**config.mk**
```make
export PLATFORM = asap7
export DESIGN_NAME = pattern_merge_pipe
export DESIGN_NICKNAME = d
export VERILOG_FILES = /design/src/rtl/pattern_merge_pipe.sv
export SDC_FILE = /design/constraint.sdc
export NUM_CORES = 1
export LEC_CHECK = 0
export ABC_CLOCK_PERIOD_IN_PS = 1020
export BUFFER_PORTS_ARGS = -buffer_cell BUFx3_ASAP7_75t_R
export CAP_MARGIN = 30
export CORE_ASPECT_RATIO = 1.75
export CORE_MARGIN = 0.75
export CORE_UTILIZATION = 60
export CORNER = WC
export DETAILED_ROUTE_END_ITERATION = 8
export GPL_TIMING_DRIVEN = 0
export PLACE_DENSITY = 0.87
export REMOVE_ABC_BUFFERS = 1
export SLEW_MARGIN = 30
export SYNTH_ARGS = -nofsm -noshare
export SYNTH_HDL_FRONTEND = slang
export SYNTH_SLANG_ARGS = --single-unit
```
**constraint.sdc**
```tcl
# times in ps, capacitances in fF
create_clock -name blif_clk_net -period 1020 [get_ports blif_clk_net]
set_input_delay 0 -clock blif_clk_net [delete_from_list [all_inputs] [get_ports blif_clk_net]]
set_output_delay 0 -clock blif_clk_net [all_outputs]
set_load 1 [all_outputs]
```
**src/rtl/pattern_merge_pipe.sv**
```systemverilog
// Per-channel reduction patterns, merged and registered through a DEPTH-stage valid/ready pipe.
// Optional sticky_flags output enabled by defining PATTERN_MERGE_STICKY_EN.
module pattern_merge_pipe #(
  parameter int CH    = 3,
  parameter int W     = 5,
  parameter int DEPTH = 2,
  parameter int CNT_W = 16
) (
  input  logic                blif_clk_net,
  input  logic                blif_reset_net,
  input  logic                in_valid,
  output logic                in_ready,
  input  logic [CH*W-1:0]     in_data,
  input  logic [1:0]          in_mode,
  output logic                out_valid,
  input  logic                out_ready,
  output logic [CH-1:0]       out_merge,
  output logic                out_any,
  output logic                out_all,
  output logic [CNT_W-1:0]    match_cnt,
  input  logic                cnt_clr
`ifdef PATTERN_MERGE_STICKY_EN
  ,
  output logic [CH-1:0]       sticky_flags
`endif
);

  // Majority means strictly more than half the bits set, using integer W/2.
  function automatic logic pattern_bit(input logic [W-1:0] x, input logic [1:0] mode);
    int ones;
    logic r;
    ones = 0;
    for (int i = 0; i < W; i++) begin
      ones = ones + int'(x[i]);
    end
    case (mode)
      2'b00:   r = ~|x;
      2'b01:   r = ~&x;
      2'b10:   r = ^x;
      default: r = (ones > (W / 2));
    endcase
    return r;
  endfunction

  logic [CH-1:0]    p;
  logic             adv;
  logic [DEPTH-1:0] stg_valid;
  logic [DEPTH-1:0] stg_any;
  logic [DEPTH-1:0] stg_all;
  logic [CH-1:0]    stg_merge [DEPTH];

  always_comb begin
    p = '0;
    for (int c = 0; c < CH; c++) begin
      p[c] = pattern_bit(in_data[c*W +: W], in_mode);
    end
  end

  assign out_valid = stg_valid[DEPTH-1];
  assign out_merge = stg_merge[DEPTH-1];
  assign out_any   = stg_any[DEPTH-1];
  assign out_all   = stg_all[DEPTH-1];
  assign adv       = ~out_valid | out_ready;
  assign in_ready  = adv;

  // The whole pipe advances or holds as one; bubbles travel like beats.
  always_ff @(posedge blif_clk_net or negedge blif_reset_net) begin
    if (!blif_reset_net) begin
      stg_valid <= '0;
      stg_any   <= '0;
      stg_all   <= '0;
      for (int s = 0; s < DEPTH; s++) begin
        stg_merge[s] <= '0;
      end
    end else if (adv) begin
      stg_valid[0] <= in_valid;
      stg_merge[0] <= p;
      stg_any[0]   <= |p;
      stg_all[0]   <= &p;
      for (int s = 1; s < DEPTH; s++) begin
        stg_valid[s] <= stg_valid[s-1];
        stg_merge[s] <= stg_merge[s-1];
        stg_any[s]   <= stg_any[s-1];
        stg_all[s]   <= stg_all[s-1];
      end
    end
  end

  always_ff @(posedge blif_clk_net or negedge blif_reset_net) begin
    if (!blif_reset_net) begin
      match_cnt <= '0;
    end else if (cnt_clr) begin
      match_cnt <= '0;
    end else if (out_valid && out_ready && out_all && (match_cnt != {CNT_W{1'b1}})) begin
      match_cnt <= match_cnt + {{(CNT_W-1){1'b0}}, 1'b1};
    end
  end

`ifdef PATTERN_MERGE_STICKY_EN
  always_ff @(posedge blif_clk_net or negedge blif_reset_net) begin
    if (!blif_reset_net) begin
      sticky_flags <= '0;
    end else if (cnt_clr) begin
      sticky_flags <= '0;
    end else if (out_valid && out_ready) begin
      sticky_flags <= sticky_flags | out_merge;
    end
  end
`endif

endmodule

```
Word-level counts from Yosys, hierarchy flattened
Cells that the tools add are included.

Add/sub/neg operators: 13. $lt $le $gt $ge: 3. Equal/unequal tests: 3. Mux-type cells: 5. Bitwise logic cells: 2. Reductions and logical operators: 22.

Operator list (count): 16-bit two-way mux (2); 16-bit by 1-bit adder with 16-bit output (second input constant) (1); 16-bit inequality test (second input constant) (1); 4-bit by 1-bit adder with 5-bit output (3); 5-bit by 2-bit greater-than comparator with 1-bit output (second input constant) (3); 5-bit AND reduction (3); 5-bit OR reduction (3); 5-bit parity (3); 3-bit by 1-bit adder with 4-bit output (3); 2-bit by 1-bit adder with 3-bit output (3); 1-bit one-hot mux with 3 select lines (3); 1-bit by 1-bit adder with 2-bit output (3); 1-bit zero test (6); 1-bit logical AND (3); 3-bit AND reduction (1); 3-bit OR reduction (1); 2-bit by 1-bit equality test with 1-bit output (second input constant) (1); 2-bit equality test (second input constant) (1); 2-bit zero test (1); 2-bit nonzero test (1); 1-bit inverter (1); 1-bit bitwise OR (1).

Bits in registers: 28. Bits of input ports: 22. Output and inout bits: 23. Word-level logic and storage cells: 54.

Depth between registers and ports, before layout
Gate-level depths: netlist of the first run.

Depth after elaboration: 7. Depth in mapped cells: 8. Depth with buffers taken out: 7.

Least setup slack after synthesis of the first run
Ideal clock, no wire load.

Kind: register -> register. Start point: register match_cnt[1]. End point: register match_cnt[12]. Setup time: 35.0 ps. Data arrival time: 439.5 ps. Data required time: 985.0 ps. Slack: 545.5 ps. Cell stages (with the launch flop): 7. Buffers on the path: 1. Clock period less this slack: 474.5 ps. Cells stage by stage: DFFASRHQNx1 -> OR5x1 -> OR3x1 -> BUFx6f -> OR5x1 -> OAI21x1 -> AND3x2.

Cells in the longest elaborated chain, start to end: 3. Elaborated cells on any way between the ends: 6. Classes of those cells: add/sub: 1; eq/ne: 1; mux: 2; reduce/logical: 2.

RTL lines: from (decl) (RTL line 20) `output logic [CNT_W-1:0] match_cnt,`; from (signal assigned) (RTL line 95) `match_cnt <= match_cnt + {{(CNT_W-1){1'b0}}, 1'b1};`; 16-bit by 1-bit adder with 16-bit output or 16-bit inequality test (tied branches) (RTL line 95, 94); 16-bit two-way mux or 1-bit logical AND (tied branches) (RTL line 94) `end else if (out_valid && out_ready && out_all && (match_cnt != {CNT_W{1'b1}})) begin`; 16-bit two-way mux or 2-bit nonzero test (tied branches).

Parallel ways exist; a longest one is shown, timed or not. The select of a mux whose other input is x is not followed. A chain may end at the register's enable or synchronous reset.

Worst setup path in the final report of the first run
Start point: register match_cnt[1]. End point: register match_cnt[9].

Same word-level chain as after synthesis.

==> results.txt, run 1 <==
- RSZ-0062 raised after global routing: false
- Clock tree buffer depth: 2
- Status: finished clean
- In this run the vertical extent of the chip is between 10 and 15 um.
- Share of synthesized area occupied by flip-flops and latches: 39.0%
- The worst setup path is launched from a flop.
- STA classifies the critical path endpoint as a flop.
- Detailed placement ended at an HPWL of approximately 370 um.
- For this run, the slowest stage of the critical path takes around 130 ps.
* Port Buffer Count: 44
- P_leak: between 300 and 400 nW
- Critical Setup Path Class: reg2reg
- Count of final max-slew check failures: 0
- The most numerous cell type found on the critical path is OR5x1_ASAP7_75t_R.
* Most common cell after layout, fill and taps aside: BUFx3_ASAP7_75t_R
- Cell Chain, Critical Path: OR5x1, OR3x1, OR5x1, XNOR2x2, AND2x2
- TritonCTS built the clock tree.
* Number of antenna diodes: 0
- Layout cell share with drive strength beyond 1: between 30% and 40%
* Fill cell count: 224
- For the worst setup path, the data required time is between 1000 and 1500 ps.
- Global-route wire length before repair: slightly below 800 um
- DRT Pass-1 Iters: 2
- CTS-repair resized insts: 0
- In the layout the commonest cells are BUFx3_ASAP7_75t_R (44), INVx1_ASAP7_75t_R (40), DFFASRHQNx1_ASAP7_75t_R (28), TIEHIx1_ASAP7_75t_R (28), XNOR2x2_ASAP7_75t_R (15).
* Worst slew margin relative to its limit: 41.7%
* Max-cap violation count: 0
* Number of buffers inserted by hold repair at cts: 11
* Final cell count without fillers: between 300 and 400
* Highest fanout seen on the critical path: 13
* Cells taking the most area after synthesis: DFFASRHQNx1_ASAP7_75t_R (39%), XNOR2x2_ASAP7_75t_R (8.8%), INVx1_ASAP7_75t_R (6.4%)
- Post-DRT Antenna Nets: 0
- Crit path buffers/inverters: 0
- After routing, the total negative slack on setup checks comes to 0 ps.
- In the global route stage, overall resource usage came out at between 8 and 9%.
- The cell family contributing the most delay on the critical path is simple AND/OR/NAND/NOR gates.
- The largest individual stage delay along the critical path comes from the cell DFFASRHQNx1_ASAP7_75t_R.
- After detailed placement, the total cell area comes to roughly 33 um^2.
- Final nets: 303
- Summed over all instances, the cell type with the most area after synthesis is DFFASRHQNx1_ASAP7_75t_R.
- The total overflow left after global routing is 0.
- The initialized floorplan defines 32 standard-cell rows.
- After synthesis the cells add up to ~27 um^2.
* Residual DRC count: 0
- Entering global routing, the biggest net connects 29 pins.
* Number of failing setup endpoints in the final timing report: 0
- Synthesis produced around 200 cells.
- Total number of clock tree sinks: 28
- The final layout contains routed wiring with a total length of ~450 um.
- Clock latency reported for the late side of the worst-skew pair: approximately 74 ps
* Vias: 1966
* Detailed-route wire length per cell: 1.33 um
* Level count of the clock H-tree: 1
* Area delta synth->final: 25.6%
* Final hold violations: 0
- Initial cell density of the core: 62.0%
- With fillers left out, the area of the finished cells amounts to 34.2 um^2.
* Die width: between 6 and 7 um
- Worst hold path class: in2reg
* Full die area: a little under 70 um^2
* Post-synth cell types: 30
- Number of storage elements in the synthesis netlist: 28
- At the worst endpoint, the arrival time is approximately 570 ps.
- CTS placed an instance of BUFx2_ASAP7_75t_R at the clock tree root.
- Fin crit period: roughly 520 ps
- Crit share post-route: 50.7%
* Power per Cell Area: ~1400 nW/um^2
- Io pins: 45
* Achievable clock frequency: around 1900 MHz
* Core region area: 43.9 um^2
- Portion of synthesized cell area occupied by the leading cell type: between 30% and 40%
- The via count of the first global-routing pass was 2000.
- The first routing iteration left 46 violations.
* Total setup buffers inserted after CTS: 0
* Post-Synthesis Mean Instance Area: ~0.14 um^2
* Number of placed cells counting well taps: roughly 330
* Clock input transition at the sequential cells of the worst setup and hold paths: 67 ps
* Total CTS buffers: 3
* Last weighted congestion value of the routability-driven placer: between 0.5 and 0.6
- Peak VDD IR: around 900 uV
- Dividing the detail-routed via count by the number of cells gives between 5 and 6.
- Warnings, synthesis: 1
* Maximum clock skew at final layout: 8.64 ps
- Worst Max-Slew Pin Slew: between 150 and 200 ps
through the flow:
step / hold WS (ps) / power [mW] / utilization [%] / worst slack, ps
after detailed placement: 17.7 / 0.0399 / 75.6 / 515
after floorplan: -28.2 / 0.0340 / - / 542
after global placement: 17.4 / 0.0397 / 75.6 / 517
final: 2.17 / 0.0492 / 77.9 / 503
after global routing: 5.91 / 0.0510 / 77.9 / 487
after CTS: 3.30 / 0.0493 / 77.9 / 502
layer usage:
layer,track usage (%),vias to the layer above,wire length [um]
M3,21.9,100,272
M1,-,778,-
M6,0,0,0
M7,0,-,0
M2,15.3,1073,139
M5,3.05,0,12
M4,1.26,15,26
logic make-up (layout without fill, tap and decap cells):
group | after synthesis | in the layout | share of synthesized area (%)
xor+xnor | 17 | 17 | 10.1
fa+ha+maj | 3 | 3 | 2.25
simple gates | 61 | 61 | 21.1
compound gates | 41 | 41 | 17.5
buf+inv | 50 | 98 | 9.91
other cells | 1 | 28 | 0.161
flops | 28 | 28 | 39.0
cell usage after synthesis (all sizes together):
cell / count
AND2: 10
AND3: 7
AND4: 2
AND5: 1
AO21: 11
AO221: 1
AO32: 2
AOI221: 1
BUF: 10
DFFASRHQN: 28
FA: 3
INV: 40
NAND2: 11
NOR2: 8
NOR3: 1
OA21: 11
OA211: 6
OA31: 3
OAI21: 5
OAI22: 1
OR2: 2
OR3: 7
OR4: 6
OR5: 6
TIEHI: 1
XNOR2: 16
XOR2: 1
final cells by class:
cell class | count | area [um^2] | share of cell area, %
Tap cell | 64 | 1.87 | 5.46
Timing Repair Buffer | 55 | 4.65 | 13.6
Inverter | 40 | 1.75 | 5.12
Tie cell | 28 | 1.22 | 3.58
Multi-Input combinational cell | 122 | 13.9 | 40.5
Sequential cell | 28 | 10.6 | 31.1
Clock buffer | 3 | 0.219 | 0.640
sequential cells by signal (all words and copies together), names as in the netlist:
| register | cells |
|---|---|
| stg_all | 2 |
| stg_valid | 2 |
| match_cnt | 16 |
| stg_merge | 3 |
| stg_any | 2 |
| out_merge | 3 |
power by group:
| group | total [mW] | switching (mW) | internal [mW] |
|---|---|---|---|
| combinational | 0.0183 | 0.00821 | 0.00979 |
| sequential | 0.0216 | 0.00146 | 0.0201 |
| clock | 0.00923 | 0.00683 | 0.00240 |
final timing paths:
check | from | to | cells after the start | slack (ps)
max reg2reg | match_cnt[1] | match_cnt[9] | 5 | 503
max | match_cnt[1] | match_cnt[9] | 5 | 503
min | in_data[10] | stg_merge[5] | 4 | 2
max in group asynchronous | blif_reset_net | match_cnt[4] | 4 | 957
min in group asynchronous | blif_reset_net | out_merge[1] | 4 | 11
min reg2reg | stg_valid[0] | stg_valid[1] | 1 | 85
tightest hold or removal path: stages:
cell and delay [ps]:
BUFx3_ASAP7_75t_R 20, AOI221x1_ASAP7_75t_R 17, AO221x1_ASAP7_75t_R 41, AO21x1_ASAP7_75t_R 34
(Power assumes the default switching activity.)
==> inputs of run 2 (changes only) <==
--- a/config.mk
+++ b/config.mk
@@ -5,16 +5,16 @@
 export SDC_FILE = /design/constraint.sdc
 export NUM_CORES = 1
 export LEC_CHECK = 0
-export ABC_CLOCK_PERIOD_IN_PS = 1020
+export ABC_CLOCK_PERIOD_IN_PS = 480
 export BUFFER_PORTS_ARGS = -buffer_cell BUFx3_ASAP7_75t_R
 export CAP_MARGIN = 30
 export CORE_ASPECT_RATIO = 1.75
 export CORE_MARGIN = 0.75
-export CORE_UTILIZATION = 60
+export CORE_UTILIZATION = 55
 export CORNER = WC
 export DETAILED_ROUTE_END_ITERATION = 8
 export GPL_TIMING_DRIVEN = 0
-export PLACE_DENSITY = 0.87
+export PLACE_DENSITY = 0.81
 export REMOVE_ABC_BUFFERS = 1
 export SLEW_MARGIN = 30
 export SYNTH_ARGS = -nofsm -noshare
==> constraint.sdc (replaced) <==
# times in ps, capacitances in fF
create_clock -name blif_clk_net -period 480 [get_ports blif_clk_net]
set_input_delay 0 -clock blif_clk_net [delete_from_list [all_inputs] [get_ports blif_clk_net]]
set_output_delay 0 -clock blif_clk_net [all_outputs]
set_load 1 [all_outputs]
==> results.txt, run 2 (synthesis results as in run 1) <==
* Status: finished clean
- Max-cap violation count: 0
- The total overflow left after global routing is 0.
* Detailed-route wire length per cell: 1.32 um
- The worst path uses about 98% of the clock period.
- Before CTS, the worst setup slack after placement is -22.2 ps.
* DP Wirelength: between 300 and 400 um
- Crit path launch type: flop
* Port Buffer Count: 44
- Global-route wire length before repair: roughly 780 um
- Critical Setup Path Class: reg2reg
* Reg2Reg Setup Slack: 8 ps
- Number of flip-flops under the largest register name: 16
- In this run the critical register-to-register path is launched from match_cnt[10].
- Entering global routing, the biggest net connects 29 pins.
- Of the cells placed in the final design, the portion with a size suffix greater than 1 is between 40% and 50%.
- Post-route worst setup slack: approximately 8.3 ps
- Largest register by flop count: match_cnt
* Maximum clock skew at final layout: between 7 and 8 ps
* Post-DRT Antenna Nets: 0
- P_leak: a little under 400 nW
- For this run, the post-layout net count is 315.
* Root cell of the clock tree: BUFx2_ASAP7_75t_R
- Hold Crit Depth: 4
- Count of final max-slew check failures: 0
* DRT Pass-1 Iters: 4
- Level count of the clock H-tree: 1
* Power per Cell Area: just under 3000 nW/um^2
- Clock-pin slew was measured on the worst setup and hold paths at ~67 ps.
- Reg2Reg Capture Point: match_cnt[5]
- The worst hold path begins at in_mode[1].
* Sum of M4 wire segment lengths after detailed routing: 31 um
- Pin placement for this block handled 45 I/O pins.
* Wire length on M2: 145 um
* Vias: ~2000
* Crit path capture type: flop
- Compared with the post-synthesis result, the final layout area differs by 29.6%.
- The via count of the first global-routing pass is just under 2000.
* Clock tree from TritonCTS: built
* Number of failing setup endpoints in the final timing report: 0
* Last weighted congestion value of the routability-driven placer: approximately 0.56
- Leaving out fill and tap cells, the most frequent cell in the layout is BUFx3_ASAP7_75t_R.
- Endpoint of the worst hold path: stg_merge[5]
- Routed Wire Length: about 470 um
- Data on the critical path is required at its endpoint by 531 ps.
- Measured along the x axis, the die boundary spans 6.82 um.
- Dividing the detail-routed via count by the number of cells gives 5.62.
* Peak VDD IR: roughly 2000 uV
- At the pin with the least slew margin, the transition time is about 190 ps.
- Summed over all nets, wire length on M3 after detailed routing comes to roughly 280 um.
- Most frequent cells in the layout: BUFx3_ASAP7_75t_R (44), INVx1_ASAP7_75t_R (40), DFFASRHQNx1_ASAP7_75t_R (28), TIEHIx1_ASAP7_75t_R (28), BUFx2_ASAP7_75t_R (25)
- The floorplan step defined a core boundary enclosing just under 50 um^2.
* Chip height: approximately 11 um
- Fin crit period: about 470 ps
* Number of antenna diodes: 0
- The clock passes through at most 2 buffers.
- The worst register-to-register path has a depth of 5.
- Overall power after layout: roughly 0.10 mW
* Total CTS buffers: 3
- Worst slew margin relative to its limit: around 42%
- Global-route total usage across every layer: 8.28%
* Final hold violations: 0
* FP Rows: 34
- Data arrival time of the critical path: around 520 ps
- Residual DRC count: 0
- Achievable clock frequency: between 2000 and 2500 MHz
- Clock latency reported for the late side of the worst-skew pair: 75 ps
- The worst hold path belongs to the class in2reg.
- Initial cell density of the core: a little under three fifths
- Full die area: between 70 and 80 um^2
- Total number of clock tree sinks: 28
- Highest fanout seen on the critical path: 6
- Number of DRC markers after the initial detailed-route iteration: 33
run 2: cell types whose count changed in the layout (fill, tap and decap cells not counted), sizes merged:
cell  previous run  this run
BUF             58        70
run 2: layout make-up:
type,instances,area (um^2)
Clock buffer,3,0.219
Sequential cell,28,10.6
Tap cell,68,1.98
Timing Repair Buffer,67,5.60
Inverter,40,1.75
Multi-Input combinational cell,122,13.9
Fill cell,256,13.3
Tie cell,28,1.22
run 2: worst max-delay path, cell delays in order, from the launching register on:
cell and delay, ps:
DFFASRHQNx1_ASAP7_75t_R 119, OR5x1_ASAP7_75t_R 97, OR4x1_ASAP7_75t_R 89, OA211x2_ASAP7_75t_R 66, XNOR2x2_ASAP7_75t_R 46, AND2x2_ASAP7_75t_R 29
run 2: repair_timing:
action,4_1_cts,5_1_grt
pin swaps,1,1
gates cloned,0,0
setup buffers,4,7
hold buffers,11,1
endpoints found under the setup margin,7,7
hold endpoints to repair,39,1
resized for setup,1,0
run 2: report_power, final:
group          switching [mW]  total (mW)  internal, mW
clock                  0.0148      0.0199       0.00510
combinational          0.0177      0.0391        0.0210
sequential            0.00291      0.0457        0.0427
total                  0.0354       0.105        0.0689
run 2: routing by layer:
layer  part of all wire, %  track usage [%]
M5                     3.2             2.40
M6                       0                0
M7                       0                0
M2                      31             14.4
M4                     6.6             1.15
M3                      59             21.3
run 2: worst max path at each step:
stage	from	end	slack (ps)	depth (start not counted)
detailed placement	match_cnt[1]	match_cnt[9]	-22	5
floorplan	match_cnt[1]	match_cnt[9]	2	5
global placement	match_cnt[1]	match_cnt[9]	-24	5
CTS	match_cnt[4]	match_cnt[9]	0.6	5
finish	match_cnt[10]	match_cnt[5]	8	5
global route	match_cnt[9]	match_cnt[5]	-0.6	5
run 2: through the flow:
step                      utilization [%]  cells  instance area [um^2]  hold slack (ps)  TNS, ps
final                                72.6    356                  35.3             8.62        0
after global routing                 72.6    356                  35.3             7.34   -0.579
after CTS                            71.2    348                  34.6             1.56        0
after detailed placement             68.5    330                  33.3             17.0    -60.5
after global placement               68.5    330                  33.3             16.6    -66.8
after floorplan                         -    218                  27.4            -28.2        0
